==> src/rtl/fp_align_ctrl_pkg.sv <==
// Shared definitions for the floating-point adder front end: widths,
// comparator result codes and the alignment FSM state type.
package fp_pkg;

   localparam int FP_EXP_W = 8;
   localparam int FP_MAN_W = 23;

   localparam logic [1:0] EQUAL = 2'b00;
   localparam logic [1:0] SMALL = 2'b01;
   localparam logic [1:0] GREAT = 2'b10;
   localparam logic [1:0] ERROR = 2'b11;

   typedef enum logic [1:0] {
      IDLE  = 2'b00,
      ALIGN = 2'b01,
      DONE  = 2'b10
   } align_state_t;

endpackage

==> src/rtl/fp_align_ctrl_if.sv <==
// Operand/result bundle of the exponent-alignment controller.
interface fp_align_ctrl_if
   import fp_pkg::*;
#(
   parameter int EXP_W = FP_EXP_W,
   parameter int MAN_W = FP_MAN_W
);
   localparam int M = MAN_W + 1;

   logic             in_start;
   logic [EXP_W-1:0] in_exp_A;
   logic [EXP_W-1:0] in_exp_B;
   logic [M-1:0]     in_man_A;
   logic [M-1:0]     in_man_B;
   logic             out_busy;
   logic             out_done;
   logic [EXP_W-1:0] out_exp;
   logic [M-1:0]     out_man_A;
   logic [M-1:0]     out_man_B;
   logic             out_sticky;
   logic [1:0]       out_order;

   modport master (
      output in_start, in_exp_A, in_exp_B, in_man_A, in_man_B,
      input  out_busy, out_done, out_exp, out_man_A, out_man_B, out_sticky, out_order
   );

   modport slave (
      input  in_start, in_exp_A, in_exp_B, in_man_A, in_man_B,
      output out_busy, out_done, out_exp, out_man_A, out_man_B, out_sticky, out_order
   );

endinterface

==> src/rtl/fp_align_ctrl_comparator.sv <==
// Unsigned magnitude comparator: 00 equal, 01 a<b, 10 a>b.
module comparator
   import fp_pkg::*;
#(
   parameter int SIZE = FP_EXP_W
) (
   input  logic [SIZE-1:0] a,
   input  logic [SIZE-1:0] b,
   output logic [1:0]      code
);

   always_comb begin
      code = EQUAL;
      if (a > b)
         code = GREAT;
      else if (a < b)
         code = SMALL;
   end

endmodule

==> src/rtl/fp_align_ctrl.sv <==
// Exponent-alignment controller: shifts the smaller operand's mantissa right
// one bit per cycle until both exponents match, collecting a sticky bit.
module fp_align_ctrl
   import fp_pkg::*;
#(
   parameter int EXP_W = FP_EXP_W,
   parameter int MAN_W = FP_MAN_W
) (
   input  logic          in_clk,
   input  logic          in_rst_n,
   fp_align_ctrl_if.slave bus
);

   localparam int M = MAN_W + 1;

   align_state_t     state_reg;
   logic [EXP_W-1:0] exp_a_reg;
   logic [EXP_W-1:0] exp_b_reg;
   logic [M-1:0]     man_a_reg;
   logic [M-1:0]     man_b_reg;
   logic             sticky_reg;
   logic [1:0]       order_reg;
   logic             first_reg;
   logic             busy_reg;
   logic             done_reg;
   logic [1:0]       cmp_code;
   logic [1:0]       code_eff;

   comparator #(.SIZE(EXP_W)) u_cmp (
      .a    (exp_a_reg),
      .b    (exp_b_reg),
      .code (cmp_code)
   );

   // The comparator never produces ERROR; folding it onto EQUAL guarantees termination.
   assign code_eff = (cmp_code == ERROR) ? EQUAL : cmp_code;

   always_ff @(posedge in_clk or negedge in_rst_n) begin
      if (!in_rst_n) begin
         state_reg  <= IDLE;
         exp_a_reg  <= '0;
         exp_b_reg  <= '0;
         man_a_reg  <= '0;
         man_b_reg  <= '0;
         sticky_reg <= 1'b0;
         order_reg  <= 2'b00;
         first_reg  <= 1'b0;
         busy_reg   <= 1'b0;
         done_reg   <= 1'b0;
      end else begin
         case (state_reg)
            IDLE: begin
               if (bus.in_start) begin
                  exp_a_reg  <= bus.in_exp_A;
                  exp_b_reg  <= bus.in_exp_B;
                  man_a_reg  <= bus.in_man_A;
                  man_b_reg  <= bus.in_man_B;
                  sticky_reg <= 1'b0;
                  first_reg  <= 1'b1;
                  busy_reg   <= 1'b1;
                  state_reg  <= ALIGN;
               end
            end
            ALIGN: begin
               if (first_reg) begin
                  order_reg <= code_eff;
                  first_reg <= 1'b0;
               end
               case (code_eff)
                  SMALL: begin
                     // Once the mantissa is empty, further shifts change nothing: jump the exponent.
                     if (man_a_reg == '0) begin
                        exp_a_reg <= exp_b_reg;
                     end else begin
                        man_a_reg  <= man_a_reg >> 1;
                        sticky_reg <= sticky_reg | man_a_reg[0];
                        exp_a_reg  <= exp_a_reg + 1'b1;
                     end
                  end
                  GREAT: begin
                     if (man_b_reg == '0) begin
                        exp_b_reg <= exp_a_reg;
                     end else begin
                        man_b_reg  <= man_b_reg >> 1;
                        sticky_reg <= sticky_reg | man_b_reg[0];
                        exp_b_reg  <= exp_b_reg + 1'b1;
                     end
                  end
                  default: begin
                     done_reg  <= 1'b1;
                     state_reg <= DONE;
                  end
               endcase
            end
            DONE: begin
               done_reg  <= 1'b0;
               busy_reg  <= 1'b0;
               state_reg <= IDLE;
            end
            default: state_reg <= IDLE;
         endcase
      end
   end

   assign bus.out_busy   = busy_reg;
   assign bus.out_done   = done_reg;
   assign bus.out_exp    = exp_a_reg;
   assign bus.out_man_A  = man_a_reg;
   assign bus.out_man_B  = man_b_reg;
   assign bus.out_sticky = sticky_reg;
   assign bus.out_order  = order_reg;

endmodule
==> src/flat_wrapper.sv <==
// flat-port wrapper written by rule: the top's interface ports become plain ports
module fp_align_ctrl_flat import fp_pkg::*;
#(
   parameter int EXP_W = FP_EXP_W,
   parameter int MAN_W = FP_MAN_W
)
  (in_clk, in_rst_n, bus_in_start, bus_in_exp_A, bus_in_exp_B, bus_in_man_A, bus_in_man_B, bus_out_busy, bus_out_done, bus_out_exp, bus_out_man_A, bus_out_man_B, bus_out_sticky, bus_out_order);
  fp_align_ctrl_if #(.EXP_W(EXP_W), .MAN_W(MAN_W)) bus_i ();
  input  logic in_clk;
  input  logic in_rst_n;
  input wire logic [$bits(bus_i.in_start)-1:0] bus_in_start;
  input wire logic [$bits(bus_i.in_exp_A)-1:0] bus_in_exp_A;
  input wire logic [$bits(bus_i.in_exp_B)-1:0] bus_in_exp_B;
  input wire logic [$bits(bus_i.in_man_A)-1:0] bus_in_man_A;
  input wire logic [$bits(bus_i.in_man_B)-1:0] bus_in_man_B;
  output wire logic [$bits(bus_i.out_busy)-1:0] bus_out_busy;
  output wire logic [$bits(bus_i.out_done)-1:0] bus_out_done;
  output wire logic [$bits(bus_i.out_exp)-1:0] bus_out_exp;
  output wire logic [$bits(bus_i.out_man_A)-1:0] bus_out_man_A;
  output wire logic [$bits(bus_i.out_man_B)-1:0] bus_out_man_B;
  output wire logic [$bits(bus_i.out_sticky)-1:0] bus_out_sticky;
  output wire logic [$bits(bus_i.out_order)-1:0] bus_out_order;
  assign bus_i.in_start = bus_in_start;
  assign bus_i.in_exp_A = bus_in_exp_A;
  assign bus_i.in_exp_B = bus_in_exp_B;
  assign bus_i.in_man_A = bus_in_man_A;
  assign bus_i.in_man_B = bus_in_man_B;
  assign bus_out_busy = bus_i.out_busy;
  assign bus_out_done = bus_i.out_done;
  assign bus_out_exp = bus_i.out_exp;
  assign bus_out_man_A = bus_i.out_man_A;
  assign bus_out_man_B = bus_i.out_man_B;
  assign bus_out_sticky = bus_i.out_sticky;
  assign bus_out_order = bus_i.out_order;
  fp_align_ctrl #(.EXP_W(EXP_W), .MAN_W(MAN_W)) u_core (.in_clk(in_clk), .in_rst_n(in_rst_n), .bus(bus_i));
endmodule
==> config.mk <==
export PLATFORM = asap7
export DESIGN_NAME = fp_align_ctrl_flat
export DESIGN_NICKNAME = d
export VERILOG_FILES = /design/src/rtl/fp_align_ctrl_pkg.sv /design/src/rtl/fp_align_ctrl_if.sv /design/src/rtl/fp_align_ctrl_comparator.sv /design/src/rtl/fp_align_ctrl.sv /design/src/flat_wrapper.sv
export SDC_FILE = /design/constraint.sdc
export NUM_CORES = 1
export LEC_CHECK = 0
export ABC_CLOCK_PERIOD_IN_PS = 860
export BUFFER_PORTS_ARGS = -buffer_cell BUFx4_ASAP7_75t_R
export CORE_ASPECT_RATIO = 1.75
export CORE_MARGIN = 1.5
export CORE_UTILIZATION = 55
export CORNER = TC
export CTS_BUF_LIST = BUFx2_ASAP7_75t_R
export DETAILED_ROUTE_END_ITERATION = 16
export PLACE_DENSITY = 0.82
export RECOVER_POWER = 100
export SLEW_MARGIN = 20
export SYNTH_ARGS = -nofsm -noshare
export SYNTH_HDL_FRONTEND = slang
export SYNTH_SLANG_ARGS = --single-unit
==> constraint.sdc <==
# times in ps, capacitances in fF
create_clock -name in_clk -period 860 [get_ports in_clk]
set_clock_uncertainty 15 [all_clocks]
set_input_delay 215 -clock in_clk [delete_from_list [all_inputs] [get_ports in_clk]]
set_output_delay 215 -clock in_clk [all_outputs]
set_load 10 [all_outputs]
# == Word-level counts from Yosys, hierarchy flattened ==
# Cells that the tools add are included.
# totals
ff_bits,72
inputBits,67
out_inout_bits,61
word_cells,79
# classes
n_addsub,2
order_cmp,2
n_eq_ne,14
mux,32
bitwise,2
reduce_logical,17
# ops
operator,n
2-to-1 mux 24 bit,6
one-hot mux 24 bit (2 select lines),2
zero test 24 bit,2
2-to-1 mux 8 bit,6
one-hot mux 8 bit (2 select lines),2
adder 8 x 1 -> 8 bit (second input constant),2
!= test 2 bit (second input constant),5
one-hot mux 1 bit (2 select lines),5
AND reduction 2 bit,5
greater-than comparator 8 bit,1
less-than comparator 8 bit,1
2-to-1 mux 2 bit,4
AND reduction 4 bit,2
== test 2 bit (second input constant),3
2-to-1 mux 1 bit,6
!= test 3 bit (second input constant),2
AND reduction 3 bit,2
nonzero test 2 bit,3
AND reduction 5 bit,1
== test 2 x 1 -> 1 bit (second input constant),2
one-hot mux 2 bit (2 select lines),1
!= test 3 x 2 -> 1 bit (second input constant),1
zero test 2 bit,1
!= test 2 x 1 -> 1 bit (second input constant),1
2 further kinds,3

# == Logic depth before layout (Yosys ltp) ==
# Gate-level depths: netlist of run 1.
# logic_depth
word_depth,9
mapped_depth,10
mapped_depth_nobuf,7

# == Cells and area by module ==
# A second synthesis of run 1 with hierarchy kept.
# unflattened
cells_unflattened,498
hier_area_um2,68.774
# by_module_without_submodules
mod,instances,cells_per_inst,area_each_um2,seq_area_each_um2
fp_align_ctrl,1,466,65.202,27.294
comparator,1,32,3.572,0.000

# == Least setup slack after synthesis of run 1 ==
# OpenSTA, ideal clock, no wires.
# synth_path
kind,input-to-reg
startpoint,in bus_in_start
endpoint,"reg u_core.man_a_reg[10], in the netlist u_core.bus.out_man_A[10]"
setup_time_ps,25.5
arrival_ps,403.4
required_ps,819.5
slack_ps,416.1
cell_stages,7
path_buffers,2
path_cell_list,INVx1 -> OR3x1 -> OA31x2 -> BUFx2 -> BUFx2 -> OA21x2 -> AOI21x1
# synth_between
elab_chain_cells,2
# synth_rtl
item,line,rtl
from (decl),flat_wrapper.sv:11,input wire logic [$bits(bus_i.in_start)-1:0] bus_in_start;
!= test 2 bit (no line),n/a,
AND reduction 4 bit (no line),n/a,
to (signal assigned),fp_align_ctrl.sv:56,man_a_reg <= bus.in_man_A;
to (signal assigned),fp_align_ctrl.sv:75,man_a_reg <= man_a_reg >> 1;
to (decl),fp_align_ctrl.sv:19,logic [M-1:0] man_a_reg;
# Every way passes these cells.
# A chain may end at the register's enable or synchronous reset.

# == Final worst setup path of run 1 ==
# layout_path
startpoint,in bus_in_start
endpoint,"reg u_core.man_a_reg[16], in the netlist u_core.bus.out_man_A[16]"
# Same word-level chain as after synthesis.

==> metrics.cfg, run 1 <==
[clock_network]
clockBufferDepth=2
clkTransAtPathRegs_ps=39
clk_latency_ps=67
cts.sinks=72
cts_setup_buffers=0
h-tree-depth=3
ctsResizeCount=0
cts_tree=built
cts_made_buffers=9
cts_root_buffer=BUFx2
hold_buffers=0

[layout]
n_antenna_cell=0
fin_nets=769
multi_input_area_sq_um=33.9
mostFrequentLayoutCell=INVx1
seq_area_sq_um=27.3
drive_above_1_share_pct=32.8
final_cell_area_sq_um=85.0
final_cell_mix=INVx1 (107), BUFx2 (75), DFFASRHQNx1 (72), TIEHIx1 (72), BUFx4 (65)
area_growth_pct=23.3
nFillCells=694

[setup_path]
crit_type=input pin to flip-flop
worst-path-max-fanout=39
startpoint_type=input pin
crit_arrival_ps=598
required_ps=889
end_kind=flip-flop

[floorplanning]
core_region_area_sq_um=123
die_area_sq_um=204
num_rows=54
die_height_um=17.8
dieWidth_um=11.5
start_util_pct=56.2
io_pins=128

[global_routing]
grt.total_usage_pct=9.44
grt_pass1_vias=5179
grt_max_degree=73
grt_overflow=0
grt_pass1_wl_mm=2.56

[drt]
m3_length_um=870
drt_iter0_drc=84
vias=5374
drc=0
wl_m4_um=143
drt-m2-wl_um=526
wire_per_inst_um=1.96
drt-total-wl_mm=1.60
avgViaCountPerCell=6.59
dr.pass1.iters=4
drtAntennaViolNets=0

[sta]
period_needed_ps=569
rsz0062_at_grt=no
min_period_over_period_pct=66.1
fmax_mhz=1760
setup_viol=0
final_max_slew_viol_count=0
relSlewSlack_pct=2.11
final-hold-violation-count=0
worst-slew-pin-transition_ps=313
fin_tns_setup_ps=0

[yosys]
yosys-top-cells-area=DFFASRHQNx1 (40%), INVx1 (6.8%), AO21x1 (5.6%)
synthCells=520
synth_seq_cells=72
yosysSeqAreaShare_pct=39.6
yosysWarnings=1
synthDistinctLibCells=36
yosys.area.top_type=DFFASRHQNx1
netlist_area_sq_um=69.0
synth_top_area_share_pct=39.6
avgSynthCellArea_sq_um=0.133

[placement]
io_buffers=127
gp_congestion=0.554
place_area_sq_um=85.8
dp_hpwl_mm=1.25

[power_and_ir_drop]
powerDensity_mw_per_mm2=10600
cellLeakagePower_uw=0.0589
vdd.ir_drop.worst_uv=3350
p_total_uw=902

[hold_path]
min_path_type=flip-flop to flip-flop

[outcome]
status=finished, final reports clean

[run]
drv_cap=0

critical path: stages:
cell and delay [ps]:
BUFx4 23, INVx1 9, OR3x1 36, OA31x2 95
NOR2x1 84, BUFx2 60, BUFx2 48, AOI21x1 18
report_power, final:
group	internal [uW]	switching, uW	leakage (uW)	total [uW]
Clock	14.3	37.6	0.00125	51.8
Sequential	167	56.2	0.0135	223
Combinational	237	390	0.0441	627
metal layers:
metal	up-vias	global-route usage (%)	share of wire, %
M2	2906	17.9	33
M7	-	0	0
M6	0	0	0
M5	0	3.16	3.6
M1	2060	-	-
M4	54	3.21	8.9
M3	354	21.3	54
area by class of cell:
cell class / instances / area share, %
flip-flops and latches: 72 / 32.1
clock inverters: 7 / 0.669
well taps: 108 / 3.70
repair buffers: 133 / 13.7
inverters: 107 / 5.50
tie cells: 72 / 3.70
clock buffers: 9 / 0.771
multi-input cells: 307 / 39.9
Yosys cell counts:
cell type and instances:
INVx1 107, DFFASRHQNx1 72, AO21x1 44, OA21x2 34, AO22x1 28, AOI21x1 28
BUFx2 27, NOR2x1 26, AOI22x1 23, OR3x1 19, OA211x2 16, NAND2x1 14
OAI21x1 8, OR2x2 8, AND2x2 7, XNOR2x2 7, XOR2x2 7, AND3x1 6
AND4x1 6, AND5x1 6, AOI211x1 5, OAI22x1 3, AO32x1 2, BUFx12f 2
BUFx4f 2, BUFx6f 2, OR4x1 2, AO21x2 1, AO221x1 1, NAND2x2 1
OA221x2 1, OA22x2 1, OA31x2 1, OR5x1 1, OR5x2 1, TIEHIx1 1
path summary, 6_finish.rpt:
| path | cells after the start | end | startpoint | slack (ps) |
|---|---|---|---|---|
| min reg2reg | 1 | u_core.bus.out_man_B[18] | u_core.bus.out_man_B[18] | 46 |
| max | 8 | u_core.bus.out_man_A[16] | bus_in_start | 291 |
| max reg2reg | 8 | u_core.bus.out_man_A[16] | u_core.bus.out_exp[0] | 305 |
| max in group asynchronous | 1 | u_core.exp_b_reg[7] | in_rst_n | 571 |
| min | 1 | u_core.bus.out_man_B[18] | u_core.bus.out_man_B[18] | 46 |
| min in group asynchronous | 1 | u_core.bus.out_man_A[8] | in_rst_n | 197 |
through the flow:
| step | hold WS, ps | std cells | worst slack, ps | utilization (%) |
|---|---|---|---|---|
| after floorplan | 44.1 | 591 | 416 | - |
| after global placement | 48.4 | 797 | 248 | 69.6 |
| after detailed placement | 48.1 | 799 | 264 | 69.9 |
| after CTS | 45.8 | 815 | 336 | 70.9 |
| after global routing | 48.1 | 815 | 284 | 69.2 |
| final | 45.9 | 815 | 291 | 69.2 |
logic make-up (layout without fill, tap and decap cells):
kind of cell | after synthesis | after routing | share of synthesized area [%]
simple gates | 97 | 97 | 12.9
other cells | 1 | 72 | 0.0634
flops | 72 | 72 | 39.6
buf+inv | 140 | 256 | 11.2
compound gates | 196 | 196 | 33.1
xor+xnor | 14 | 14 | 3.25
Note: power is estimated with default switching activity, not from simulation.
==> run 2, diff against run 1 <==
--- a/config.mk
+++ b/config.mk
@@ -5,7 +5,8 @@
 export SDC_FILE = /design/constraint.sdc
 export NUM_CORES = 1
 export LEC_CHECK = 0
-export ABC_CLOCK_PERIOD_IN_PS = 860
+export ABC_AREA = 1
+export ABC_CLOCK_PERIOD_IN_PS = 590
 export BUFFER_PORTS_ARGS = -buffer_cell BUFx4_ASAP7_75t_R
 export CORE_ASPECT_RATIO = 1.75
 export CORE_MARGIN = 1.5
@@ -13,7 +14,7 @@
 export CORNER = TC
 export CTS_BUF_LIST = BUFx2_ASAP7_75t_R
 export DETAILED_ROUTE_END_ITERATION = 16
-export PLACE_DENSITY = 0.82
+export PLACE_DENSITY = 0.81
 export RECOVER_POWER = 100
 export SLEW_MARGIN = 20
 export SYNTH_ARGS = -nofsm -noshare
==> constraint.sdc (replaced) <==
# times in ps, capacitances in fF
create_clock -name in_clk -period 590 [get_ports in_clk]
set_clock_uncertainty 15 [all_clocks]
set_input_delay 147.5 -clock in_clk [delete_from_list [all_inputs] [get_ports in_clk]]
set_output_delay 147.5 -clock in_clk [all_outputs]
set_load 10 [all_outputs]
==> run 2 against run 1 <==
  * The run now ends with max-slew violations unresolved
  * Sequential share of layout area fell by 3.4 points
  * Non-clock buffer count up 1
  * Combinational power is 80% higher
  * Critical path depth rose by 2
  * Cell area grew 12%
  * Sequential power rose by 43%
  * Global-route usage fell by 0.34 points
  * Largest power group unchanged
==> metrics.cfg, run 2 <==
[drt]
m3_length_um=928  ; was 870 um
drtAntennaViolNets=0  ; unchanged
drc=0  ; unchanged
drt-m2-wl_um=548  ; was 526 um
drt_iter0_drc=148  ; was 84
avgViaCountPerCell=6.27  ; was 6.59
highest_layer=M5  ; unchanged
dr.pass1.iters=3  ; was 4
vias=5652  ; was 5,374
wl_m4_um=141  ; was 143 um
wire_per_inst_um=1.87  ; was 1.96 um
drt-total-wl_mm=1.69  ; was 1.60 mm

[setup_path]
startpoint_type=flip-flop  ; was input pin
slowest_stage=BUFx2  ; was OA31x2
crit_arrival_ps=526  ; was 598 ps
end_kind=flip-flop  ; unchanged
max_stage_delay_ps=93  ; was 95 ps
crit_chain=INVx1, NOR2x1, OAI21x1, AOI21x1, OAI21x1, INVx1, OAI21x1, BUFx2, NAND3x1, OAI21x1  ; was BUFx4, INVx1, OR3x1, OA31x2, NOR2x1, BUFx2, BUFx2, AOI21x1
required_ps=620  ; was 889 ps
cpMostUsedCell=OAI21x1  ; was BUFx2
worst-path-max-fanout=18  ; was 39
crit_type=flip-flop to flip-flop  ; was input pin to flip-flop

[layout]
final_util_pct=66.9  ; was 69.2%
nFillCells=839  ; was 694
fin_nets=847  ; was 769
final_cell_area_sq_um=95.1  ; was 85.0 sq um
n_antenna_cell=0  ; unchanged
final_cell_mix=OAI21x1 (87), INVx1 (81), BUFx4 (72), DFFASRHQNx1 (72), TIEHIx1 (72)  ; was INVx1 (107), BUFx2 (75), DFFASRHQNx1 (72), TIEHIx1 (72), BUFx4 (65)
instances_no_fill=901  ; was 815
drive_above_1_share_pct=27.0  ; was 32.8%
mostFrequentLayoutCell=OAI21x1  ; was INVx1
area_growth_pct=19.5  ; was 23.3%

[yosys]
yosys.area.top_type=DFFASRHQNx1  ; unchanged
synthDistinctLibCells=34  ; was 36
synthArstFlopShare_pct=100  ; unchanged
synth_most_common_cell=OAI21x1  ; was INVx1
synthCells=599  ; was 520
avgSynthCellArea_sq_um=0.133  ; about the same
netlist_area_sq_um=79.6  ; was 69.0 sq um
synth_commonest_cells=OAI21x1 (87), INVx1 (73), DFFASRHQNx1 (72)  ; was INVx1 (107), DFFASRHQNx1 (72), AO21x1 (44)
yosys-top-cells-area=DFFASRHQNx1 (34%), OAI21x1 (13%), NOR2x1 (6.9%)  ; was DFFASRHQNx1 (40%), INVx1 (6.8%), AO21x1 (5.6%)
synth_top_area_share_pct=34.3  ; was 39.6%
ys_dominant_reg_cell=DFFASRHQNx1  ; unchanged
yosysWarnings=1  ; unchanged
yosysSeqAreaShare_pct=34.3  ; was 39.6%
synth_seq_cells=72  ; unchanged

[placement]
gp_congestion=0.566  ; was 0.554
place_area_sq_um=96.0  ; was 85.8 sq um
dp.cells=885  ; was 799
dp_hpwl_mm=1.34  ; was 1.25 mm
io_buffers=127  ; unchanged

[power_and_ir_drop]
p_seq_share_pct=20.9  ; was 24.7%
switching_share_pct=58.1  ; was 53.6%
powerDensity_mw_per_mm2=16000  ; was 10,600 mW/mm^2
power_frac_clock_pct=4.8  ; was 5.7%
p_int_uw=639  ; was 418 uW
p_sw_uw=887  ; was 484 uW
comb_power_share_pct=74.2  ; was 69.5%
p_total_uw=1530  ; was 902 uW
vdd.ir_drop.worst_uv=5100  ; was 3350 uV
cellLeakagePower_uw=0.0650  ; was 0.0589 uW

[clock_network]
cts_tree=built  ; unchanged
cts_made_buffers=9  ; unchanged
clockBufferDepth=2  ; unchanged
cts.sinks=72  ; unchanged
clkTransAtPathRegs_ps=41  ; was 39 ps
hold_buffers=0  ; unchanged
clk_latency_ps=68  ; was 67 ps
cts_setup_buffers=0  ; unchanged
ctsResizeCount=0  ; unchanged
h-tree-depth=3  ; unchanged
cts_root_buffer=BUFx2  ; unchanged

[sta]
min_period_over_period_pct=84.1
fin_tns_setup_ps=0  ; unchanged
setup_viol=0  ; unchanged
period_needed_ps=496
rsz0062_at_grt=no  ; unchanged
fmax_mhz=2020
final_max_slew_viol_count=73  ; was 0
final-hold-violation-count=0  ; unchanged
worst-slew-pin-transition_ps=377  ; was 313 ps
relSlewSlack_pct=-17.7  ; was 2.11%

[global_routing]
grt_pass1_wl_mm=2.75  ; was 2.56 mm
grt_overflow=0  ; unchanged
grt_max_degree=73  ; unchanged
grt.total_usage_pct=9.10  ; was 9.44%
grt_pass1_vias=5620  ; was 5,179

[run]
drv_cap=0  ; unchanged

[floorplanning]
core_region_area_sq_um=142  ; was 123 sq um
die_area_sq_um=229  ; was 204 sq um
die_height_um=18.9  ; was 17.8 um
io_pins=128  ; unchanged
dieWidth_um=12.1  ; was 11.5 um
start_util_pct=56.0  ; was 56.2%
num_rows=58  ; was 54

[hold_path]
min_path_type=flip-flop to flip-flop  ; unchanged

[outcome]
status=finished with violations  ; was finished, final reports clean
violations=max-slew violations

==> run 2: cell types whose count changed in the layout (fill, tap and decap cells not counted), moves of 21 or more <==
cell     change
OAI21x1     +79
INVx1       -26
OA21x2      -27
NAND3x1     +21
AO22x1      -28
NOR2x1      +38
AND3x1      +21
NAND2x1     +38
==> run 2: logic make-up (layout without fill, tap and decap cells) <==
group,Yosys count,after routing,synth area share [%]
XOR/XNOR,18,18,3.67
other,1,72,0.0550
AND/OR/NAND/NOR,209,209,27.6
flip-flops,72,72,34.3
AO/OA/AOI/OAI,179,179,24.6
buffers and inverters,120,235,9.73
==> run 2: power by group through the flow <==
| stage | Clock (uW) | Sequential, uW | Combinational [uW] |
|---|---|---|---|
| floorplan | 0 | 305 | 1090 |
| global placement | 0 | 324 | 1160 |
| detailed placement | 0 | 326 | 1170 |
| CTS | 73.8 | 321 | 1180 |
| global route | 78.5 | 325 | 1190 |
| finish | 73.6 | 319 | 1130 |
==> run 2: per-layer routing <==
| metal | up-vias | GRT usage [%] |
|---|---|---|
| M3 | 293 | 20.8 |
| M6 | 0 | 0 |
| M7 | - | 0 |
| M1 | 2221 | - |
| M5 | 0 | 2.71 |
| M2 | 3072 | 17.6 |
| M4 | 66 | 2.84 |
==> run 2: through the flow <==
stage / hold slack (ps) / setup WS, ps
floorplan: 41.4 / 231
global placement: 44.0 / 147
detailed placement: 43.8 / 142
CTS: 41.8 / 149
global route: 44.2 / 71.1
finish: 41.8 / 93.9
==> run 2: final timing paths <==
path / from / to / slack [ps] / depth (start not counted)
min in group asynchronous: in_rst_n / u_core.bus.out_exp[1] / 108 / 1
setup / recovery: u_core.bus.out_exp[0] / u_core.bus.out_man_B[1] / 94 / 10
hold reg to reg: u_core.bus.out_sticky / u_core.bus.out_sticky / 42 / 1
hold / removal: u_core.bus.out_sticky / u_core.bus.out_sticky / 42 / 1
max in group asynchronous: in_rst_n / u_core.exp_b_reg[4] / 352 / 1
setup reg to reg: u_core.bus.out_exp[0] / u_core.bus.out_man_B[1] / 94 / 10
==> run 2: cell type report <==
type	count	area, sq um	area share [%]
timing repair buffer	134	11.9	12.5
sequential	72	27.3	28.7
multi-input combinational	406	44.4	46.7
inverter	85	3.85	4.05
clock buffer	10	0.729	0.767
tap	116	3.38	3.56
clock inverter	6	0.437	0.460
tie	72	3.15	3.31
==> run 2: worst max-delay path: cells and delay by family (launching register included) <==
kind	cells	cell delay (ps)
buf+inv	3	157
compound gates	5	162
flops	1	83
simple gates	2	47
